[src/rtl/name_entry_ctrl.sv]
// Name-entry front end: turns button edges into a three-letter name and cursor
// position, then hands the finished name to the score store via valid/ready.
module name_entry_ctrl #(
  parameter int STRING_SIZE  = 15,
  parameter int CHAR_MAX     = 25,
  parameter int REPEAT_DELAY = 50_000_000,
  parameter int REPEAT_RATE  = 10_000_000,
  parameter int CNT_W        = 26
) (
  input  logic                   clk,
  input  logic                   rst_n,
  input  logic                   start,
  input  logic                   btn_up,
  input  logic                   btn_down,
  input  logic                   btn_left,
  input  logic                   btn_right,
  input  logic                   btn_select,
  output logic [1:0]             input_pos,
  output logic [STRING_SIZE-1:0] player_name,
  output logic                   active,
  output logic                   commit_valid,
  input  logic                   commit_ready,
  output logic [STRING_SIZE-1:0] commit_name
);

  localparam int CW = STRING_SIZE / 3;

  typedef enum logic [1:0] {
    S_IDLE    = 2'd0,
    S_EDIT    = 2'd1,
    S_CONFIRM = 2'd2,
    S_COMMIT  = 2'd3
  } state_t;

  typedef enum logic [1:0] {
    R_NONE = 2'd0,
    R_UP   = 2'd1,
    R_DN   = 2'd2
  } rdir_t;

  state_t                 r_state, w_state_nx;
  logic [1:0]             r_pos, w_pos_nx;
  logic [STRING_SIZE-1:0] r_name, w_name_nx;
  logic [STRING_SIZE-1:0] r_cname, w_cname_nx;
  logic                   r_cvalid, w_cvalid_nx;
  logic                   r_active;
  logic                   r_start_q, r_up_q, r_dn_q, r_left_q, r_right_q, r_sel_q;
  rdir_t                  r_rpt_dir, w_rpt_start;
  logic [CNT_W-1:0]       r_rpt_cnt;
  logic                   r_rpt_rate;
  logic                   w_restart;
  logic                   w_rpt_held;
  logic [CNT_W-1:0]       w_rpt_lim;
  logic                   w_rpt_fire;
  logic                   w_start_e, w_up_e, w_dn_e, w_left_e, w_right_e, w_sel_e;

  function automatic logic [CW-1:0] char_step(input logic [CW-1:0] c, input logic up);
    logic [CW-1:0] r;
    if (up) begin
      if (c >= CW'(CHAR_MAX)) r = {CW{1'b0}};
      else                    r = c + CW'(1);
    end else begin
      if ((c == {CW{1'b0}}) || (c > CW'(CHAR_MAX))) r = CW'(CHAR_MAX);
      else                                          r = c - CW'(1);
    end
    return r;
  endfunction

  function automatic logic [CW-1:0] get_char(input logic [STRING_SIZE-1:0] n, input logic [1:0] p);
    logic [CW-1:0] r;
    case (p)
      2'd0:    r = n[STRING_SIZE-1 -: CW];
      2'd1:    r = n[STRING_SIZE-1-CW -: CW];
      2'd2:    r = n[CW-1:0];
      default: r = {CW{1'b0}};
    endcase
    return r;
  endfunction

  function automatic logic [STRING_SIZE-1:0] step_name(input logic [STRING_SIZE-1:0] n,
                                                       input logic [1:0] p, input logic up);
    logic [STRING_SIZE-1:0] r;
    logic [CW-1:0]          c;
    r = n;
    c = char_step(get_char(n, p), up);
    case (p)
      2'd0:    r[STRING_SIZE-1 -: CW]    = c;
      2'd1:    r[STRING_SIZE-1-CW -: CW] = c;
      2'd2:    r[CW-1:0]                 = c;
      default: r = n;
    endcase
    return r;
  endfunction

  assign w_start_e = start      & ~r_start_q;
  assign w_up_e    = btn_up     & ~r_up_q;
  assign w_dn_e    = btn_down   & ~r_dn_q;
  assign w_left_e  = btn_left   & ~r_left_q;
  assign w_right_e = btn_right  & ~r_right_q;
  assign w_sel_e   = btn_select & ~r_sel_q;

  // Auto-repeat fires when the tracked button is still held and its interval has elapsed
  always_comb begin
    w_rpt_held = 1'b0;
    case (r_rpt_dir)
      R_UP:    w_rpt_held = btn_up;
      R_DN:    w_rpt_held = btn_down;
      default: w_rpt_held = 1'b0;
    endcase
    if (r_rpt_rate) w_rpt_lim = CNT_W'(REPEAT_RATE - 1);
    else            w_rpt_lim = CNT_W'(REPEAT_DELAY - 1);
    w_rpt_fire = (r_state == S_EDIT) && w_rpt_held && (r_rpt_cnt == w_rpt_lim);
  end

  // Next-state: one action per cycle, start > select > right > left > up > down > repeat
  always_comb begin
    w_state_nx  = r_state;
    w_pos_nx    = r_pos;
    w_name_nx   = r_name;
    w_cname_nx  = r_cname;
    w_cvalid_nx = r_cvalid;
    w_restart   = 1'b0;
    w_rpt_start = R_NONE;
    case (r_state)
      S_IDLE: begin
        if (w_start_e) begin
          w_state_nx = S_EDIT;
          w_pos_nx   = 2'd0;
          w_name_nx  = {STRING_SIZE{1'b0}};
          w_restart  = 1'b1;
        end else begin
          w_state_nx = S_IDLE;
        end
      end
      S_EDIT: begin
        if (w_start_e) begin
          w_pos_nx  = 2'd0;
          w_name_nx = {STRING_SIZE{1'b0}};
          w_restart = 1'b1;
        end else if (w_sel_e || w_right_e) begin
          if (r_pos >= 2'd2) begin
            w_state_nx = S_CONFIRM;
            w_pos_nx   = 2'd3;
          end else begin
            w_pos_nx = r_pos + 2'd1;
          end
        end else if (w_left_e) begin
          if (r_pos != 2'd0) w_pos_nx = r_pos - 2'd1;
          else               w_pos_nx = 2'd0;
        end else if (w_up_e) begin
          w_name_nx = step_name(r_name, r_pos, 1'b1);
          if (r_rpt_dir == R_NONE) w_rpt_start = R_UP;
          else                     w_rpt_start = R_NONE;
        end else if (w_dn_e) begin
          w_name_nx = step_name(r_name, r_pos, 1'b0);
          if (r_rpt_dir == R_NONE) w_rpt_start = R_DN;
          else                     w_rpt_start = R_NONE;
        end else if (w_rpt_fire) begin
          w_name_nx = step_name(r_name, r_pos, r_rpt_dir == R_UP);
        end else begin
          w_state_nx = S_EDIT;
        end
      end
      S_CONFIRM: begin
        if (w_start_e) begin
          w_state_nx = S_EDIT;
          w_pos_nx   = 2'd0;
          w_name_nx  = {STRING_SIZE{1'b0}};
          w_restart  = 1'b1;
        end else if (w_sel_e) begin
          w_state_nx  = S_COMMIT;
          w_cname_nx  = r_name;
          w_cvalid_nx = 1'b1;
        end else if (w_left_e) begin
          w_state_nx = S_EDIT;
          w_pos_nx   = 2'd2;
        end else begin
          w_state_nx = S_CONFIRM;
        end
      end
      S_COMMIT: begin
        if (r_cvalid && commit_ready) begin
          w_state_nx  = S_IDLE;
          w_cvalid_nx = 1'b0;
          w_pos_nx    = 2'd0;
        end else begin
          w_state_nx = S_COMMIT;
        end
      end
      default: begin
        w_state_nx  = S_IDLE;
        w_pos_nx    = 2'd0;
        w_cvalid_nx = 1'b0;
      end
    endcase
  end

  // Main state, outputs and input-history registers
  always_ff @(posedge clk or negedge rst_n) begin
    if (!rst_n) begin
      r_state   <= S_IDLE;
      r_pos     <= 2'd0;
      r_name    <= {STRING_SIZE{1'b0}};
      r_cname   <= {STRING_SIZE{1'b0}};
      r_cvalid  <= 1'b0;
      r_active  <= 1'b0;
      r_start_q <= 1'b0;
      r_up_q    <= 1'b0;
      r_dn_q    <= 1'b0;
      r_left_q  <= 1'b0;
      r_right_q <= 1'b0;
      r_sel_q   <= 1'b0;
    end else begin
      r_state   <= w_state_nx;
      r_pos     <= w_pos_nx;
      r_name    <= w_name_nx;
      r_cname   <= w_cname_nx;
      r_cvalid  <= w_cvalid_nx;
      r_active  <= (w_state_nx == S_EDIT) || (w_state_nx == S_CONFIRM);
      r_start_q <= start;
      r_up_q    <= btn_up;
      r_dn_q    <= btn_down;
      r_left_q  <= btn_left;
      r_right_q <= btn_right;
      r_sel_q   <= btn_select;
    end
  end

  // Repeat tracker: a cursor move, restart or leaving EDIT drops it; a fresh edge is needed to resume
  always_ff @(posedge clk or negedge rst_n) begin
    if (!rst_n) begin
      r_rpt_dir  <= R_NONE;
      r_rpt_cnt  <= {CNT_W{1'b0}};
      r_rpt_rate <= 1'b0;
    end else if ((w_state_nx != S_EDIT) || (w_pos_nx != r_pos) || w_restart) begin
      r_rpt_dir  <= R_NONE;
      r_rpt_cnt  <= {CNT_W{1'b0}};
      r_rpt_rate <= 1'b0;
    end else if (w_rpt_start != R_NONE) begin
      r_rpt_dir  <= w_rpt_start;
      r_rpt_cnt  <= {CNT_W{1'b0}};
      r_rpt_rate <= 1'b0;
    end else if ((r_rpt_dir != R_NONE) && !w_rpt_held) begin
      r_rpt_dir  <= R_NONE;
      r_rpt_cnt  <= {CNT_W{1'b0}};
      r_rpt_rate <= 1'b0;
    end else if (r_rpt_dir != R_NONE) begin
      if (r_rpt_cnt == w_rpt_lim) begin
        r_rpt_cnt  <= {CNT_W{1'b0}};
        r_rpt_rate <= 1'b1;
      end else begin
        r_rpt_cnt  <= r_rpt_cnt + CNT_W'(1);
      end
    end else begin
      r_rpt_cnt <= {CNT_W{1'b0}};
    end
  end

  assign input_pos    = r_pos;
  assign player_name  = r_name;
  assign active       = r_active;
  assign commit_valid = r_cvalid;
  assign commit_name  = r_cname;

endmodule

[config.mk]
export PLATFORM = ihp-sg13g2
export DESIGN_NAME = name_entry_ctrl
export DESIGN_NICKNAME = d
export VERILOG_FILES = /design/src/rtl/name_entry_ctrl.sv
export SDC_FILE = /design/constraint.sdc
export NUM_CORES = 1
export LEC_CHECK = 0
export ABC_AREA = 0
export ABC_CLOCK_PERIOD_IN_PS = 2250
export BUFFER_PORTS_ARGS = -buffer_cell sg13g2_buf_2
export CORE_ASPECT_RATIO = 1.5
export CORE_MARGIN = 20
export CORE_UTILIZATION = 55
export CTS_BUF_LIST = sg13g2_buf_2 sg13g2_buf_4 sg13g2_buf_8
export CTS_CLUSTER_DIAMETER = 50
export DETAILED_ROUTE_END_ITERATION = 7
export PLACE_DENSITY_LB_ADDON = 0.12
export SYNTH_ARGS = -nofsm -noshare
export SYNTH_HDL_FRONTEND = slang
export SYNTH_SLANG_ARGS = --single-unit
[constraint.sdc]
create_clock -name clk -period 2.25 [get_ports clk]
set_clock_uncertainty 0.1 [all_clocks]
set_input_delay 0.1125 -clock clk [delete_from_list [all_inputs] [get_ports clk]]
set_output_delay 0.1125 -clock clk [all_outputs]
set_load 0.005 [all_outputs]
**Yosys cells after proc, flatten, opt, wreduce, memory -nomap -nowiden**

Index checks and enable logic that the tools add are counted.
Widths: inputs -> output; s select.

- Add/subtract/negate cells: 7
- Magnitude comparators: 5
- Equality and inequality tests: 22
- Multiplexer cells: 94
- Bitwise logic cells: 13
- Reductions and logical operators: 32

Operators by type and width:

| kind | count |
|---|---|
| $mux 5 | 32 |
| $mux 26 | 6 |
| $mux 15 | 7 |
| $mux 2 | 31 |
| $pmux 15 s2 | 1 |
| $add 26x1->26 const B | 1 |
| $eq 26x26->1 | 1 |
| $reduce_and 6->1 | 3 |
| $pmux 2 s4 | 2 |
| $pmux 5 s3 | 1 |
| $mux 1 | 12 |
| $add 5x1->5 const B | 2 |
| $eq 2x2->1 const B | 5 |
| $ge 5x5->1 const B | 2 |
| $gt 5x5->1 const B | 2 |
| $logic_not 5->1 | 2 |
| $reduce_bool 2->1 | 5 |
| $sub 5x1->5 const B | 2 |
| $ne 3x2->1 const B | 3 |
| $eq 2x1->1 const B | 4 |
| $reduce_bool 4->1 | 2 |
| $not 1->1 | 7 |
| $and 1x1->1 | 6 |
| $logic_not 2->1 | 3 |
| other kinds (18) | 31 |

- Register bits: 71
- Output and inout port bits: 34

**Longest topological paths before layout**

Gate-level depths: netlist of run 1.

- Depth after elaboration: 23
- Depth in mapped cells: 9
- Depth with buffers taken out: 7

**Least setup slack after synthesis of run 1**

No wires, ideal clock.

- Path kind: reg2reg
- From: register r_rpt_cnt[0]
- To: register r_rpt_cnt[25]
- Arrival: 1407 ps
- Required time: 2020 ps
- Path slack: 613 ps
- Stages on the path, launching flop included: 9
- Path buffers: 1
- Cell sequence: dfrbpq_1 > and4_2 > and4_1 > buf_4 > and4_2 > nand4_1 > nor3_2 > nand3_1 > a21oi_1

- Longest elaborated chain between the ends: 13

Ends and longest elaborated chain:

| element | RTL line | source |
|---|---|---|
| from (decl) | 49 | `logic [CNT_W-1:0] r_rpt_cnt;` |
| from (signal assigned) | 233 | `r_rpt_cnt <= {CNT_W{1'b0}};` |
| from (signal assigned) | 237 | `r_rpt_cnt <= {CNT_W{1'b0}};` |
| from (signal assigned) | 241 | `r_rpt_cnt <= {CNT_W{1'b0}};` |
| $eq 26x26->1 | 112, 248 |  |
| $logic_and 1x1->1 | 112 | `w_rpt_fire = (r_state == S_EDIT) && w_rpt_held && (r_rpt_cnt == w_rpt_lim);` |
| $mux 2 | 158 | `end else if (w_rpt_fire) begin` |
| $mux 2 | 154 | `end else if (w_dn_e) begin` |
| $mux 2 | 150 | `end else if (w_up_e) begin` |
| $mux 2 | 147 | `end else if (w_left_e) begin` |
| $mux 2 | 140 | `end else if (w_sel_e \|\| w_right_e) begin` |
| $mux 2 | 136 | `if (w_start_e) begin` |
| $pmux 2 s4 | 124 | `case (r_state)` |
| $ne 2x1->1 | 235 | `end else if ((w_state_nx != S_EDIT) \|\| (w_pos_nx != r_pos) \|\| w_restart) begin` |
| $logic_or 1x1->1 (2 in series) | 235 |  |
| $mux 26 * | 235 |  |

Mark *: on every way between the ends. The rest lies on a longest branch, timed or not.
A chain may end at the register's enable or synchronous reset.

**Final worst setup path of run 1**

- From: register r_pos[1] (netlist: input_pos[1])
- To: register r_name[14] (netlist: player_name[14])

- Longest elaborated chain between the ends: 21

Ends and longest elaborated chain:

| element | RTL line | source |
|---|---|---|
| from (decl) | 42 | `logic [1:0] r_pos, w_pos_nx;` |
| from (signal assigned) | 215 | `r_pos <= w_pos_nx;` |
| $eq 2x2->1, or another cell as far along | 71 | `case (p)` |
| $pmux 5 s3 | 71 |  |
| $mux 5 | 158 |  |
| $mux 5 | 154 |  |
| $mux 5 | 150 |  |
| $mux 5 | 147 |  |
| $mux 5 | 140 |  |
| $mux 5 | 136 |  |
| (+5 left out) | n/a |  |
| $mux 5 | 86 | `case (p)` |
| $mux 15 | 158 |  |
| $mux 15 | 154 |  |
| $mux 15 | 150 |  |
| $mux 15 | 147 |  |
| $mux 15 | 140 |  |
| $mux 15 | 136 |  |
| $pmux 15 s2 | 124 |  |
| to (signal assigned) | 203 | `r_name <= {STRING_SIZE{1'b0}};` |
| to (signal assigned) | 216 | `r_name <= w_name_nx;` |
| to (decl) | 43 | `logic [STRING_SIZE-1:0] r_name, w_name_nx;` |

Several ways; a longest one is shown, not always the timed one. The select of a mux whose other input is x is not followed.

==> metrics, run 1 <==
die area=0.0226 mm2; first-pass GRT wire length=18800 um; Skew-Pair Late Insertion Delay=0.32 ns; HPWL after DPL=9050 um; P&R area growth vs syn=15.6%; Clock H-tree levels=4; remaining antenna violation count=0; setup TNS=0 ns; Distinct cells, synth=33; GRT overflow=0; initial antenna violation count=0; DRT Wirelength=11900 um; Worst VDD drop=0.00353 V; Final WS setup=0.237 ns; Area contributors post-synth=dfrbpq_1 52%, mux2_1 11%, nor2_1 5.0%; fin nets=452; core area=0.0115 mm2; startpoint types=flip-flop; ant diodes=0; failing checks=fanout limit; Non-Filler Instances=450; Arr. time, crit path=2.12 ns; Leak=281 nW; Bufs and invs on worst path=2; total CTS buffers=17; fraction of layout cells with a size suffix above 1=15.3%; Final GP Congestion=0.493; Reg area=0.00348 mm2; Post-Syn Instances=362; register area share after synthesis=52.4%; wire per inst=26.5 um; crit-path leading delay family=simple AND/OR/NAND/NOR gates; Initial Util=57.8%; final setup fails=0; total number of vias=2860; 1st-iter DRT viols=183; Ports=43; max frequency=0.497 GHz; worst-path fanout max=7; syn_nets=371; Crit path largest cell delay=0.28 ns; worst hold path type=in -> reg; CTS tree=done; Worst-path clk slew=0.03 ns; status=finished, violations left; worst setup path class=reg -> reg; CTS sink cnt=71; DP Cell Count=416; largest net degree at the start of global routing=17; final core utilization=66.9%; flops & latches, synth=71; Crit path required time=2.35 ns; Multi-input gate area=0.00300 mm2; vias in the first global route=2815; crit-path cells=buf_1 -> nor2b_1 -> a22oi_1 -> buf_1 -> nor4_1 -> mux2_1 -> a221oi_1 -> nor2_1 -> mux2_1; leading area contributor after synthesis=dfrbpq_1; Root Buffer Master=buf_4; RSZ-0062 raised after global routing=false; normalized max-slew margin=79.7%; r2r setup slk=0.24 ns; setup repair bufs after CTS=0; most common cell in the netlist=dfrbpq_1; Die Wd=130 um; TritonRoute pass-1 iters=4; Power per Cell Area=557 mW/mm2; Ys Warns=1; Tcrit/Tclk final=89.4%; top post-synthesis cells by count=71 x dfrbpq_1, 46 x nor2_1, 42 x mux2_1; top cell type's share of synthesized area=52.4%; CP max-delay cell=nor2b_1; drt drc=0; worst slack, placed=0.285 ns; n_taps=0; crit end category=flip-flop; Tmin final=2.01 ns; pins over their fanout limit=1; I/O Buffers=42; Die Height=175 um; Layout fillers=560; Area after DPL=0.00710 mm2; Slew @ Worst Pin=0.510 ns; cell area after layout=0.00767 mm2; Via density=6.36; Hold Fails Final Rpt=0; Avg Inst Size Synth=18.3 um2; All-Layer GR Usage=7.36%; Final Slew Violations=0; Bufs on Longest Clock Path=2; row cnt=34; # Max-Cap Violations=0; ys flop type=dfrbpq_1; Post-Syn Area=0.00664 mm2
[flip-flops by register name, summed over array words and instances (netlist names), 2 cells and up]
signal       count
r_rpt_cnt       26
commit_name     15
player_name     15
input_pos        2
r_rpt_dir        2
r_state          2
[area by class of cell]
type	instances	area share [%]
Sequential cell	71	45.3
Inverter	9	0.662
Clock buffer	17	5.11
Multi-Input combinational cell	270	39.1
Clock inverter	9	0.638
Timing Repair Buffer	74	9.20
[through the flow]
step                      hold WS (ns)  total power [mW]
after floorplan                 0.0447              2.98
after global placement           0.111              3.38
after detailed placement         0.113              3.40
after CTS                        0.148              4.30
after global routing             0.149              4.48
final                            0.166              4.28
[where the power goes]
part / total, mW / switching [mW] / internal, mW
Clock: 0.886 / 0.340 / 0.546
Sequential: 2.24 / 0.151 / 2.09
Combinational: 1.15 / 0.587 / 0.564
Total: 4.28 / 1.08 / 3.20
[cells by family after synthesis]
group / count (synthesis) / share of synthesized area (%)
AO/OA/AOI/OAI: 55 / 8.30
XOR/XNOR: 25 / 5.47
buffers and inverters: 21 / 2.43
flip-flops: 71 / 52.4
multiplexers: 42 / 11.5
AND/OR/NAND/NOR: 148 / 19.9
[repair_timing]
| action | 4_1_cts | 5_1_grt |
|---|---|---|
| hold buffers | 8 | 0 |
| hold endpoints to repair | 13 | 0 |
| resized for setup | 0 | 0 |
[final timing paths]
check                      cells after the start           start              end
hold / removal                                 2           start        r_start_q
setup / recovery                               9    input_pos[1]  player_name[14]
max in group asynchronous                      5           rst_n     r_rpt_cnt[9]
min in group asynchronous                      2           rst_n  commit_name[12]
hold reg to reg                                1  commit_name[6]   commit_name[6]
setup reg to reg                               9    input_pos[1]  player_name[14]
[routing by layer]
metal   global-route usage (%)  wire, um  part of all wire (%)  vias to the layer above
Metal1                       -         -                     -                     1492
Metal2                    21.1      7050                    59                     1285
Metal3                    9.89      4400                    37                       81
Metal4                       0       472                   4.0                        2
Metal5                       0         5                 0.042                        -
[layout by cell type, fill, tap and decap left out, types with 4 or more instances in the layout]
master,count
a21o_1,4
nand4_1,7
dfrbpq_1,71
buf_2,44
nand3_1,10
nor2_1,46
nor3_1,5
a22oi_1,12
buf_1,21
xor2_1,13
xnor2_1,12
mux2_1,42
o21ai_1,19
nand2_1,25
nor2b_1,13
dlygate4sd3_1,8
a21oi_1,17
buf_8,17
and2_1,9
inv_1,17
nand2b_1,9
nor4_1,7
(Power assumes the default switching activity.)
==> run 2: changes to the inputs <==
BUFFER_PORTS_ARGS = not set   (was -buffer_cell sg13g2_buf_2)
DONT_BUFFER_PORTS = 1   (was not set)
==> metrics, run 2 (same netlist as run 1, synthesis figures left out) <==
total number of vias=2740 (-4.2%); Switch Pwr=1.06 mW (-1.4%); CTS tree=done; RSZ-0062 raised after global routing=false; setup TNS=0 ns (unchanged); Metal4 wire length=264 um (-44%); fin nets=415 (-8.2%); Flop pwr share=55.1% (+2.7 points); Gate power share=23.3% (-3.6 points); wire length on Metal3=4700 um (+6.7%); n_taps=0 (unchanged); Die Height=175 um (unchanged); initial antenna violation count=0 (unchanged); CTS sink cnt=71 (unchanged); Skew-Pair Late Insertion Delay=0.33 ns (about the same); worst hold path type=in -> reg; Top reg by flops=r_rpt_cnt; normalized max-slew margin=84.5% (+4.8 points); wire per inst=28.9 um (+9.2%); setup repair bufs after CTS=0 (unchanged); DRT Wirelength=12000 um (+0.20%); Hold Fails Final Rpt=0 (unchanged); ant diodes=0 (unchanged); Via density=6.63 (+4.4%); first-pass GRT wire length=18300 um (-2.5%); most frequent cells in the layout=71 x dfrbpq_1, 46 x nor2_1, 42 x mux2_1, 29 x buf_1, 25 x nand2_1; All-Layer GR Usage=7.31% (-0.053 points); max frequency=0.517 GHz (+4.1%); pins over their fanout limit=1 (unchanged); 1st-iter DRT viols=185 (+1.1%); Layout fillers=593 (+5.9%); leading cell type in the layout, fill and taps excluded=dfrbpq_1; Clock H-tree levels=4 (unchanged); Root Buffer Master=buf_4; Worst VDD drop=0.00391 V (+11%); Arr. time, crit path=2.04 ns (-0.08 ns); Die Wd=130 um (unchanged); Tcrit/Tclk final=86.0% (-3.5 points); status=finished, violations left; Crit path largest cell delay=0.38 ns (+0.10 ns); Bufs on Longest Clock Path=2 (unchanged); Slew @ Worst Pin=0.388 ns (-0.121 ns); die area=0.0226 mm2 (unchanged); Worst-path clk slew=0.03 ns (about the same); I/O Buffers=0 (-100%); row cnt=34 (unchanged); CP max-delay cell=nand3_1; failing checks=fanout limit; GRT overflow=0 (unchanged); Final Slew Violations=0 (unchanged); startpoint types=flip-flop; Ports=43 (unchanged); hold buffer count at CTS=8 (unchanged); final setup fails=0 (unchanged); Initial Util=57.8% (unchanged); DR top layer=Metal4; worst setup path class=reg -> reg; P&R area growth vs syn=10.1%; crit end category=flip-flop; drt drc=0 (unchanged); Tmin final=1.93 ns (-0.0783 ns); core area=0.0115 mm2 (unchanged); TritonRoute pass-1 iters=4 (unchanged); number of flip-flops in the largest register=26 (unchanged); crit-path cells=nand2b_1 -> a21oi_1 -> o21ai_1 -> a22oi_1 -> nor4_1 -> nand3_1 -> buf_1 -> nor2_1; largest net degree at the start of global routing=72 (+55); worst-path fanout max=8 (+1); # Max-Cap Violations=0 (unchanged); vias in the first global route=2690 (-4.4%); post-CTS sizing=0 (unchanged); Power per Cell Area=568 mW/mm2 (+1.9%); fraction of layout cells with a size suffix above 1=5.81% (-9.5 points); Final GP Congestion=0.501 (+1.6%); total power=4.15 mW (-3.0%); wl on Metal2=6990 um (-0.79%); Internal Power=3.09 mW (-3.5%); HPWL after DPL=8350 um (-7.7%); clock network fraction of total power=21.6% (+0.9 points); Leak=293 nW (+4.3%); total CTS buffers=17 (unchanged); Net Sw Frac=25.6% (+0.41 points); remaining antenna violation count=0 (unchanged); Crit path required time=2.36 ns (about the same)
-- run 2: cell types whose count changed in the layout (fill, tap and decap cells not counted), sizes merged --
cell	before	now
buf	83	46
-- run 2: area by class of cell --
cell class | instances | area (um2) | area share [%]
clock buffers | 17 | 392 | 5.36
clock inverters | 9 | 49.0 | 0.670
inverters | 9 | 50.8 | 0.695
multi-input cells | 270 | 3000 | 41.0
flip-flops and latches | 71 | 3480 | 47.6
repair buffers | 37 | 341 | 4.67
-- run 2: critical path, delay by kind of cell, from the launching register on --
kind,cells,cell delay (ns)
compound gates,3,0.39
buf+inv,1,0.22
simple gates,4,0.92
flops,1,0.18
-- run 2: metrics by stage --
stage	util [%]	instance area, um2	instances	hold slack [ns]	worst slack (ns)
4_1_cts	62.8	7210	399	0.0567	0.158
2_1_floorplan	-	6640	362	0.0447	0.613
5_1_grt	63.7	7310	413	0.0498	0.119
6_report	63.7	7310	413	0.0654	0.316
3_3_place_gp	57.8	6640	365	0.0455	0.389
3_5_place_dp	57.8	6640	365	0.0456	0.318
-- run 2: per-layer routing --
layer   vias up  global-route usage, %
Metal3       69                   9.89
Metal1     1426                      -
Metal4        0                      0
Metal5        -                      0
Metal2     1245                   20.9
-- run 2: path summary, 6_finish.rpt --
path | from | endpoint | slack (ns) | cells after the start
min reg2reg | r_rpt_cnt[0] | r_rpt_cnt[0] | 0.21 | 1
min in group asynchronous | rst_n | r_rpt_cnt[25] | 0.51 | 3
max | r_sel_q | r_rpt_cnt[20] | 0.32 | 8
max reg2reg | r_sel_q | r_rpt_cnt[20] | 0.32 | 8
min | btn_select | commit_valid | 0.07 | 5
max in group asynchronous | rst_n | r_state[1] | 1.22 | 4
-- run 2: power groups by stage --
stage,Clock [mW],Combinational [mW],Sequential (mW)
2_1_floorplan,0,0.776,2.21
6_report,0.896,0.966,2.29
5_1_grt,0.972,1.05,2.33
4_1_cts,0.917,0.945,2.31
3_3_place_gp,0,0.907,2.32
3_5_place_dp,0,0.915,2.32
